<file path="config.mk">
export PLATFORM = ihp-sg13g2
export DESIGN_NAME = led_painel_controller_flat
export DESIGN_NICKNAME = d
export VERILOG_FILES = /design/src/rtl/led_painel_pkg.sv /design/src/rtl/led_painel_controller_if.sv /design/src/rtl/led_tick_prescaler.sv /design/src/rtl/led_painel_controller.sv /design/src/flat_wrapper.sv
export SDC_FILE = /design/constraint.sdc
export NUM_CORES = 1
export LEC_CHECK = 0
export BUFFER_PORTS_ARGS = -buffer_cell sg13g2_buf_2
export CAP_MARGIN = 0
export CORE_UTILIZATION = 50
export CTS_CLUSTER_DIAMETER = 120
export DETAILED_ROUTE_END_ITERATION = 8
export PLACE_DENSITY = 0.7
export SLEW_MARGIN = 0
export SYNTH_ARGS = -nofsm -noshare
export SYNTH_HDL_FRONTEND = slang
export SYNTH_SLANG_ARGS = --single-unit
</file>
<file path="constraint.sdc">
create_clock -name clk -period 3.9 [get_ports clk]
set_clock_uncertainty 0.15 [all_clocks]
set_input_delay 0.39 -clock clk [delete_from_list [all_inputs] [get_ports clk]]
set_output_delay 0.39 -clock clk [all_outputs]
set_load 0.02 [all_outputs]
</file>
<file path="src/rtl/led_painel_pkg.sv">
// Shared constants and types for the front-panel LED controller.
package led_painel_pkg;

    localparam logic [1:0] ADDR_SW_PATTERN = 2'd0;
    localparam logic [1:0] ADDR_HW_SELECT  = 2'd1;
    localparam logic [1:0] ADDR_BLINK_MASK = 2'd2;
    localparam logic [1:0] ADDR_CTRL       = 2'd3;

    localparam int CTRL_LAMP_START_BIT = 16;

    typedef enum logic [1:0] {
        IDLE   = 2'd0,
        WALK   = 2'd1,
        ALL_ON = 2'd2
    } lamp_state_e;

endpackage

</file>
<file path="src/rtl/led_painel_controller_if.sv">
// Avalon-MM slave register port of the LED panel controller.
interface led_painel_controller_if;

    logic [1:0]  address;
    logic        chipselect;
    logic        write_n;
    logic [31:0] writedata;
    logic [31:0] readdata;

    modport master (
        output address,
        output chipselect,
        output write_n,
        output writedata,
        input  readdata
    );

    modport slave (
        input  address,
        input  chipselect,
        input  write_n,
        input  writedata,
        output readdata
    );

endinterface

</file>
<file path="src/rtl/led_tick_prescaler.sv">
// Free-running timebase: one-cycle tick every TICK_DIV clocks.
module led_tick_prescaler #(
    parameter int TICK_DIV = 50000
) (
    input  logic clk,
    input  logic reset_n,
    output logic tick
);

    localparam int CNT_W = (TICK_DIV > 1) ? $clog2(TICK_DIV) : 1;
    localparam logic [CNT_W-1:0] CNT_LAST = CNT_W'(TICK_DIV - 1);

    logic [CNT_W-1:0] cnt;

    assign tick = (cnt == CNT_LAST);

    // NOTE: state is updated with <= so every flop samples pre-edge values, independent of block order.
    always_ff @(posedge clk or negedge reset_n) begin
        if (!reset_n) begin
            cnt <= '0;
        end else if (tick) begin
            cnt <= '0;
        end else begin
            cnt <= cnt + CNT_W'(1);
        end
    end

endmodule

</file>
<file path="src/rtl/led_painel_controller.sv">
// LED panel sequencer: software/hardware source muxing, event stretching,
// blinking and a self-running lamp test, behind an Avalon-MM register port.
module led_painel_controller
    import led_painel_pkg::*;
#(
    parameter int                   LED_WIDTH       = 21,
    parameter int                   TICK_DIV        = 50000,
    parameter int                   STRETCH_TICKS   = 100,
    parameter int                   LAMP_STEP_TICKS = 250,
    parameter logic [LED_WIDTH-1:0] SW_RESET_VAL    = LED_WIDTH'('h10000),
    parameter logic [15:0]          BLINK_RESET_VAL = 16'd500
) (
    input  logic                    clk,
    input  logic                    reset_n,
    led_painel_controller_if.slave  bus,
    input  logic [LED_WIDTH-1:0]    hw_event,
    output logic [LED_WIDTH-1:0]    out_port,
    output logic                    lamp_test_busy
);

    localparam int SC_W = $clog2(STRETCH_TICKS + 1);
    localparam logic [SC_W-1:0] SC_LOAD = SC_W'(STRETCH_TICKS);
    localparam int STEP_W = (LAMP_STEP_TICKS > 1) ? $clog2(LAMP_STEP_TICKS) : 1;
    localparam logic [STEP_W-1:0] STEP_LAST = STEP_W'(LAMP_STEP_TICKS - 1);
    localparam int IDX_W = $clog2(LED_WIDTH);
    localparam logic [IDX_W-1:0] IDX_LAST = IDX_W'(LED_WIDTH - 1);
    localparam logic [LED_WIDTH-1:0] LED_ONE = LED_WIDTH'(1);

    logic                 tick;
    logic                 wr_en, wr_sw, wr_hw, wr_mask, wr_ctrl, lamp_start;
    logic [LED_WIDTH-1:0] sw_pattern, hw_select, blink_mask;
    logic [15:0]          blink_half;
    logic [31:0]          rdata;
    logic                 unused_wdata;

    logic [SC_W-1:0]      stretch_cnt [LED_WIDTH];
    logic [LED_WIDTH-1:0] hw_on;

    logic [15:0]          blink_cnt;
    logic                 blink_phase;

    lamp_state_e          state, state_next;
    logic [IDX_W-1:0]     idx;
    logic [STEP_W-1:0]    step_cnt;
    logic                 step_done;
    logic [LED_WIDTH-1:0] normal_led, next_led;

    led_tick_prescaler #(.TICK_DIV(TICK_DIV)) u_prescaler (
        .clk     (clk),
        .reset_n (reset_n),
        .tick    (tick)
    );

    assign wr_en      = bus.chipselect & ~bus.write_n;
    assign wr_sw      = wr_en && (bus.address == ADDR_SW_PATTERN);
    assign wr_hw      = wr_en && (bus.address == ADDR_HW_SELECT);
    assign wr_mask    = wr_en && (bus.address == ADDR_BLINK_MASK);
    assign wr_ctrl    = wr_en && (bus.address == ADDR_CTRL);
    assign lamp_start = wr_ctrl && bus.writedata[CTRL_LAMP_START_BIT];
    assign unused_wdata = ^bus.writedata[31:LED_WIDTH];

    always_ff @(posedge clk or negedge reset_n) begin
        if (!reset_n) begin
            sw_pattern <= SW_RESET_VAL;
            hw_select  <= '0;
            blink_mask <= '0;
            blink_half <= BLINK_RESET_VAL;
        end else begin
            if (wr_sw)   sw_pattern <= bus.writedata[LED_WIDTH-1:0];
            if (wr_hw)   hw_select  <= bus.writedata[LED_WIDTH-1:0];
            if (wr_mask) blink_mask <= bus.writedata[LED_WIDTH-1:0];
            if (wr_ctrl) blink_half <= bus.writedata[15:0];
        end
    end

    // NOTE: every always_comb output gets a default first so no path can infer a latch.
    always_comb begin
        rdata = '0;
        case (bus.address)
            ADDR_SW_PATTERN: rdata = 32'(sw_pattern);
            ADDR_HW_SELECT:  rdata = 32'(hw_select);
            ADDR_BLINK_MASK: rdata = 32'(blink_mask);
            default:         rdata = {15'd0, lamp_test_busy, blink_half};
        endcase
    end

    assign bus.readdata = rdata;

    // NOTE: the stretch counters are discrete flops, not a RAM, so resetting them all is cheap and required.
    always_ff @(posedge clk or negedge reset_n) begin
        if (!reset_n) begin
            for (int i = 0; i < LED_WIDTH; i++) stretch_cnt[i] <= '0;
        end else begin
            for (int i = 0; i < LED_WIDTH; i++) begin
                if (hw_event[i]) begin
                    stretch_cnt[i] <= SC_LOAD;
                end else if (tick && (stretch_cnt[i] != '0)) begin
                    stretch_cnt[i] <= stretch_cnt[i] - SC_W'(1);
                end
            end
        end
    end

    always_comb begin
        hw_on = '0;
        for (int i = 0; i < LED_WIDTH; i++) hw_on[i] = (stretch_cnt[i] != '0);
    end

    // A CTRL write realigns the blink so a new half-period starts from the lit phase.
    always_ff @(posedge clk or negedge reset_n) begin
        if (!reset_n) begin
            blink_cnt   <= '0;
            blink_phase <= 1'b1;
        end else if (wr_ctrl || (blink_half == '0)) begin
            blink_cnt   <= '0;
            blink_phase <= 1'b1;
        end else if (tick) begin
            if (blink_cnt == blink_half - 16'd1) begin
                blink_cnt   <= '0;
                blink_phase <= ~blink_phase;
            end else begin
                blink_cnt <= blink_cnt + 16'd1;
            end
        end
    end

    assign step_done = tick && (step_cnt == STEP_LAST);

    always_ff @(posedge clk or negedge reset_n) begin
        if (!reset_n) begin
            state          <= IDLE;
            lamp_test_busy <= 1'b0;
        end else begin
            state          <= state_next;
            lamp_test_busy <= (state_next != IDLE);
        end
    end

    always_comb begin
        state_next = state;
        case (state)
            IDLE:    if (lamp_start) state_next = WALK;
            WALK:    if (step_done && (idx == IDX_LAST)) state_next = ALL_ON;
            ALL_ON:  if (step_done) state_next = IDLE;
            default: state_next = IDLE;
        endcase
    end

    // Held at zero while idle, so both counters start from zero on entry to WALK.
    always_ff @(posedge clk or negedge reset_n) begin
        if (!reset_n) begin
            idx      <= '0;
            step_cnt <= '0;
        end else if (state == IDLE) begin
            idx      <= '0;
            step_cnt <= '0;
        end else if (step_done) begin
            step_cnt <= '0;
            if (state == WALK) idx <= idx + IDX_W'(1);
        end else if (tick) begin
            step_cnt <= step_cnt + STEP_W'(1);
        end
    end

    always_comb begin
        normal_led = ((hw_select & hw_on) | (~hw_select & sw_pattern))
                     & (~blink_mask | {LED_WIDTH{blink_phase}});
        next_led = normal_led;
        case (state)
            WALK:    next_led = LED_ONE << idx;
            ALL_ON:  next_led = '1;
            default: next_led = normal_led;
        endcase
    end

    always_ff @(posedge clk or negedge reset_n) begin
        if (!reset_n) begin
            out_port <= SW_RESET_VAL;
        end else begin
            out_port <= next_led;
        end
    end

endmodule

</file>
<file path="src/flat_wrapper.sv">
// flat-port wrapper written by rule: the top's interface ports become plain ports
module led_painel_controller_flat import led_painel_pkg::*;
#(
    parameter int                   LED_WIDTH       = 21,
    parameter int                   TICK_DIV        = 50000,
    parameter int                   STRETCH_TICKS   = 100,
    parameter int                   LAMP_STEP_TICKS = 250,
    parameter logic [LED_WIDTH-1:0] SW_RESET_VAL    = LED_WIDTH'('h10000),
    parameter logic [15:0]          BLINK_RESET_VAL = 16'd500
)
  (clk, reset_n, hw_event, out_port, lamp_test_busy, bus_address, bus_chipselect, bus_write_n, bus_writedata, bus_readdata);
  led_painel_controller_if bus_i ();
  input  logic clk;
  input  logic reset_n;
  input  logic [LED_WIDTH-1:0] hw_event;
  output logic [LED_WIDTH-1:0] out_port;
  output logic lamp_test_busy;
  input wire logic [$bits(bus_i.address)-1:0] bus_address;
  input wire logic [$bits(bus_i.chipselect)-1:0] bus_chipselect;
  input wire logic [$bits(bus_i.write_n)-1:0] bus_write_n;
  input wire logic [$bits(bus_i.writedata)-1:0] bus_writedata;
  output wire logic [$bits(bus_i.readdata)-1:0] bus_readdata;
  assign bus_i.address = bus_address;
  assign bus_i.chipselect = bus_chipselect;
  assign bus_i.write_n = bus_write_n;
  assign bus_i.writedata = bus_writedata;
  assign bus_readdata = bus_i.readdata;
  led_painel_controller #(.LED_WIDTH(LED_WIDTH), .TICK_DIV(TICK_DIV), .STRETCH_TICKS(STRETCH_TICKS), .LAMP_STEP_TICKS(LAMP_STEP_TICKS), .SW_RESET_VAL(SW_RESET_VAL), .BLINK_RESET_VAL(BLINK_RESET_VAL)) u_core (.clk(clk), .reset_n(reset_n), .bus(bus_i), .hw_event(hw_event), .out_port(out_port), .lamp_test_busy(lamp_test_busy));
endmodule
</file>
==> out/results.txt, run 1 <==
Psw = 1290 µW
Drt total wl = 49.5 mm
Final Max Slew Viols = 0
Synth-to-Final Area Change = 9.32%
Register bit total from synthesis = 296
Max incr delay on CP = 0.28 ns
Status = completed
Row count = 61
Area of the multi-input gates = 11200 µm²
Synth Warn # = 1
Via count = 11.1k
First drt pass iteration count = 5
Pint = 6140 µW
Layout fillers = 2803
CTS tree = built
Tmin final = 2.50 ns
Setup TNS = 0 ns
Sequential area share after synthesis = 53.3%
Worst path most repeated cell = buf_1
Tcrit/Tclk final = 64.2%
Post-Synthesis Cell Area = 27200 µm²
Cell variety after synth = 38
Largest delay contributor family on the critical path = simple AND/OR/NAND/NOR gates
Hold WS = 0.0930 ns
Diodes inserted = 0
Worst vdd ir = 4.63 mV
Hold-fix buffers at CTS = 0
Post-synth top cells = dfrbpq_1 (296), nor2_1 (152), nand2_1 (96), buf_1 (95), a21oi_1 (86)
Final Hold Viols = 0
CTS Buffer Depth = 3
Core Box Area = 53700 µm²
Dominant cell type by area after synthesis = dfrbpq_1
WL per Instance = 30.1 µm
Worst Reg2Reg Path Length in Cells = 12
Vias in the first global route = 11.2k
Combinational fraction of design power = 7.1%
Clock-pin slew on the worst setup and hold paths = 0.03 ns
Sw Ratio = 17.4%
Multiplexer area fraction after synthesis = 7.24%
# clock sinks = 296
I/O Buffers = 90
Worst path depth = 12
CP bufs+invs = 3
Leakage power = 1.68 µW
Worst skew pair latency = 0.31 ns
FF/Latch Area = 14500 µm²
Pin count of the biggest net entering global routing = 9
Xor/xnor share of the synthesized area = 4.58%
Fraction of layout cells with a size suffix above 1 = 8.94%
Crit path kind = reg -> reg
Crit-path slowest cell = dfrbpq_1
CP endpoint = u_core.blink_cnt[4]
RePlAce Congestion = 0.476
CP cell instances = nand4_1 -> nor3_2 -> nand2_1 -> mux2_1 -> nand3b_1 -> and3_1 -> a21oi_2 -> buf_1 -> buf_1 -> buf_1 -> nand4_1 -> nand3_1
Relative slew slack = 71.2%
Unrepaired setup endpoints after global routing = false
Compound-Gate Fraction of Synth Area = 7.78%
R2r startpoint = u_core.blink_half[6]
R2r setup slk = 1.40 ns
Initial core utilization = 50.7%
Num tapcells = 0
H-tree depth = 3
Worst-path fanout max = 8
GRT Total Usage = 8.91%
Remaining DRCs = 0
Global route overflow = 0
HP Class = in -> reg
Clock root cell = buf_8
Kind of end point of the critical path = flop
Die width = 268 µm
Tightest Pin Transition = 0.723 ns
Pwr Density = 250 nW/µm²
CP Data Arrival Time = 2.54 ns
Post-synthesis cell count = 1508
Maxcap violations = 0
Die Height = 268 µm
Post-synth top area share = 53.3%
Postcts setup bufs = 0
Drt via density = 6.78
Cell with the most instances after synthesis = dfrbpq_1
Critical path launch point type = flop
Cts repair resizes = 0
Num ports = 113
Fin nets = 1702
Top FF cell, synth = dfrbpq_1
Worst setup path startpoint = u_core.blink_half[6]
Final setup vio count = 0
Die ar. = 72000 µm²
Initial antenna violation count = 0
CTS buffer count = 46
Largest family of logic cells by synthesized area = simple AND/OR/NAND/NOR gates
WP data required = 3.94 ns
Simple-Gate Fraction of Synth Area = 21.6%
First-pass GRT wire length = 77.1 mm
DP Wirelength = 37.8 mm
Fmax = 0.399 GHz
R2r endpoint = u_core.blink_cnt[4]
Detail Route Antenna Nets = 0
DRT iter0 DRCs = 548
Clock network power share = 34.1%
Max-fanout violation count = 0
Seq pwr share = 58.8%
Top cells by area, synth = dfrbpq_1 (53%), mux2_1 (4.9%), nor2_1 (4.1%)
Syn Area/Cell = 18.1 µm²
## flip-flops by register name (all words and copies together), names as in the netlist
signal                  count
u_core.blink_cnt           16
u_core.blink_half          16
u_core.blink_mask          21
u_core.blink_phase          1
u_core.hw_select           21
u_core.idx                  5
u_core.lamp_test_busy       1
u_core.out_port            21
u_core.state                2
u_core.step_cnt             8
u_core.stretch_cnt        147
u_core.sw_pattern          21
u_core.u_prescaler.cnt     16
## power by group through the flow
| stage | clock, µW | combinational (µW) | sequential [µW] |
|---|---|---|---|
| 6_report | 2540 | 525 | 4370 |
| 5_1_grt | 2660 | 574 | 4380 |
| 4_1_cts | 2550 | 527 | 4370 |
| 3_5_place_dp | 0 | 523 | 4400 |
| 3_3_place_gp | 0 | 509 | 4390 |
| 2_1_floorplan | 0 | 408 | 4330 |
## layout by cell type, fill, tap and decap left out, drive strengths merged, types with 28 or more instances in the layout
cell type,Yosys,routed
nand3,50,50
inv,56,56
or3,30,30
nor2,153,153
a21oi,88,88
mux2,73,73
buf,125,251
nand4,28,28
xnor2,51,51
or2,38,38
nand2,96,96
dfrbpq,296,296
nor3,62,62
nand3b,30,30
xor2,35,35
nand2b,65,65
o21ai,75,75
nor4,32,32
## worst register-to-register path: stages (launching register included)
cell      delay [ns]
dfrbpq_1        0.28
nand4_1         0.25
nor3_2          0.24
nand2_1         0.13
mux2_1          0.17
nand3b_1        0.15
and3_1          0.13
a21oi_2         0.14
buf_1           0.19
buf_1           0.17
buf_1           0.18
nand4_1         0.15
nand3_1         0.06
## layer usage
layer   track usage [%]  vias up  routed length [µm]
Metal1                -     5739                   -
Metal2             22.8     5144               26800
Metal3             13.7      256               21200
Metal4           0.0777        0                1480
Metal5                0        -                   0
## cell type report
cell class	count	share of cell area, %
Timing Repair Buffer	202	5.48
Inverter	56	1.02
Sequential cell	296	48.7
Clock buffer	49	6.81
Multi-Input combinational cell	1030	37.7
Tie cell	11	0.268
## worst min path at each step
stage                                     startpoint                          to  slack [ns]  cells past startpoint
after detailed placement             u_core.state[1]             u_core.state[0]        0.12                      1
after global routing                     hw_event[8]      u_core.stretch_cnt[87]        0.06                      2
after CTS                                hw_event[3]     u_core.stretch_cnt[122]        0.06                      2
final                                    hw_event[3]     u_core.stretch_cnt[122]        0.09                      2
after floorplan           u_core.u_prescaler.cnt[15]  u_core.u_prescaler.cnt[15]        0.12                      1
after global placement               u_core.state[1]             u_core.state[0]        0.12                      1
## stage by stage
step                area [µm²]  util, %  power [µW]  setup slack (ns)  cells
floorplan                27300        -        4740              2.01   1518
global placement         27700     51.7        4900              1.53   1595
finish                   29800     55.4        7430              1.40   1644
global route             29800     55.4        7620              1.27   1644
CTS                      29800     55.4        7450              1.46   1644
detailed placement       27700     51.7        4920              1.47   1595
## kinds of logic (layout without fill, tap and decap cells)
logic type                after synthesis  count (layout)
muxes                                  90              90
DFF                                   296             296
and+or+nand+nor                       643             643
xor gates and xnor gates               86              86
AOI/OAI and AO/OA                     211             211
other                                   1              11
buffers and inverters                 181             307
No activity file was read; power rests on OpenSTA's default activity.
==> run 2: changes to the inputs <==
- PLACE_DENSITY: 0.7 -> 0.73
- clock period: 3.9 -> 2.21 ns (I/O delays scaled with it)
==> run 2 against run 1 <==
- sequential power rose by 76%
- power rose by 77%
- count of clock-buffer cells in the layout did not move
- critical path type unchanged
- first-iteration DRC count rose by 36%
- critical endpoint is now u_core.blink_cnt[5]
- design area rose by 3.2%
- register-to-register slack got worse by 1.3 ns
- largest power group unchanged
- maximum frequency rose by 21%
- critical path depth fell by 1
- clock power rose by 75%
- sequential cell count did not move
- non-clock buffer count rose by 69
==> out/results.txt, run 2 (same netlist as run 1, synthesis figures left out) <==
Status = completed
Clock-pin slew on the worst setup and hold paths = 0.03 ns
Core Box Area = 53700 µm²
Tightest Pin Transition = 0.515 ns
Most common cell after layout, fill and taps aside = dfrbpq_1
Tmin final = 2.07 ns
Max-fanout violation count = 0
Tcrit/Tclk final = 93.6%
Fin nets = 1771
CP Data Arrival Time = 2.10 ns
DRT iter0 DRCs = 747
Pin count of the biggest net entering global routing = 9
Final setup vio count = 0
Crit path kind = reg -> reg
GR Layer Usage Metal4 = 0.0896%
Worst skew pair latency = 0.31 ns
First drt pass iteration count = 5
Global route overflow = 0
Register with the most flip-flops = u_core.stretch_cnt
Drt via density = 6.57
Most frequent cells in the layout = dfrbpq_1 (296), nor2_1 (151), buf_1 (125)
WL per Instance = 29.5 µm
Routed Metal2 length = 27.3 mm
Most used routing layer = Metal2
Unrepaired setup endpoints after global routing = true
HP Class = reg -> reg
GRT Total Usage = 9.04%
CP bufs+invs = 2
R2r startpoint = u_core.blink_half[1]
CTS tree = built
CTS Buffer Depth = 3
DP Wirelength = 38.3 mm
Drt total wl = 50.5 mm
Worst setup path startpoint = u_core.blink_half[1]
WP data required = 2.24 ns
Die width = 268 µm
CP cell instances = nor2_2 -> a21o_1 -> a21o_1 -> nand3_1 -> a221oi_1 -> buf_2 -> nand4_1 -> and2_1 -> buf_1 -> nand4_1 -> nand3_1
Min-delay src = u_core.u_prescaler.cnt[5]
Die ar. = 72000 µm²
First-pass GRT wire length = 78.4 mm
Fmax = 0.483 GHz
Crit-path slowest cell = dfrbpq_1
Critical path launch point type = flop
Area post-placement = 28000 µm²
Fraction of layout cells with a size suffix above 1 = 9.40%
Num ports = 113
Vias in the first global route = 11.4k
Final Hold Viols = 0
DR WL Metal3 = 21.7 mm
FF/Latch Area = 14500 µm²
GR Util Metal2 = 23.0%
H-tree depth = 3
Metal3 Usage GRT = 14.0%
Max incr delay on CP = 0.23 ns
Kind of end point of the critical path = flop
Final Cell Area = 30700 µm²
Area of the multi-input gates = 11200 µm²
I/O Buffers = 90
Pwr Density = 429 nW/µm²
Clock root cell = buf_8
Detail Route Antenna Nets = 0
Leakage power = 1.64 µW
Final Max Slew Viols = 0
Max FFs per register = 147
Synth-to-Final Area Change = 12.8%
Layout fillers = 2729
Hold WS = 0.141 ns
Maxcap violations = 0
Remaining DRCs = 0
Initial antenna violation count = 0
Worst vdd ir = 6.26 mV
Via count = 11.3k
Diodes inserted = 0
CTS buffer count = 46
Metal4 wire len = 1.45 mm
Num tapcells = 0
Initial core utilization = 50.7%
Die Height = 268 µm
Largest delay contributor family on the critical path = simple AND/OR/NAND/NOR gates
# clock sinks = 296
Worst-path fanout max = 8
Relative slew slack = 79.5%
Row count = 61
RePlAce Congestion = 0.481
==> run 2: cell types whose count changed in the layout (fill, tap and decap cells not counted), sizes merged <==
| cell | previous run | this run |
|---|---|---|
| buf | 251 | 278 |
| dlygate4sd3 | 0 | 42 |
==> run 2: worst paths after layout <==
path	to	slack (ns)	cells after the start
setup / recovery	u_core.blink_cnt[5]	0.14	11
hold / removal	u_core.u_prescaler.cnt[5]	0.14	1
setup reg to reg	u_core.blink_cnt[5]	0.14	11
hold reg to reg	u_core.u_prescaler.cnt[5]	0.14	1
max in group asynchronous	u_core.step_cnt[1]	1.14	4
min in group asynchronous	u_core.stretch_cnt[121]	0.22	2
==> run 2: routing by layer <==
layer / vias to the layer above / share of wire (%)
Metal3: 232 / 43
Metal4: 2 / 2.9
Metal5: - / 0.0040
Metal1: 5850 / -
Metal2: 5167 / 54
==> run 2: stage by stage <==
step / std cells / utilization [%] / power [µW] / TNS [ns] / worst slack, ns
after detailed placement: 1620 / 52.1 / 8700 / 0 / 0.103
after global routing: 1713 / 57.2 / 13500 / -0.0141 / -0.0141
after CTS: 1711 / 57.2 / 13200 / 0 / 0.0867
final: 1713 / 57.2 / 13200 / 0 / 0.141
after floorplan: 1518 / - / 8360 / 0 / 0.419
after global placement: 1620 / 52.1 / 8660 / 0 / 0.149
==> run 2: final cells by class <==
type | instances | share of cell area, %
multi-input cells | 1030 | 36.6
inverters | 56 | 0.993
clock buffers | 49 | 6.60
flip-flops and latches | 296 | 47.2
tie cells | 11 | 0.260
repair buffers | 271 | 8.36
==> run 2: report_power, final <==
| group | internal [µW] | switching (µW) | total (µW) |
|---|---|---|---|
| clock network | 2920 | 1530 | 4450 |
| logic | 494 | 517 | 1010 |
| registers | 7470 | 226 | 7700 |
==> run 2: timing repair <==
action	in CTS	in global routing
gates resized for setup	0	2
endpoints found under the hold margin	224	0
hold buffers	42	0
setup endpoints to repair	0	13
setup buffers	0	2
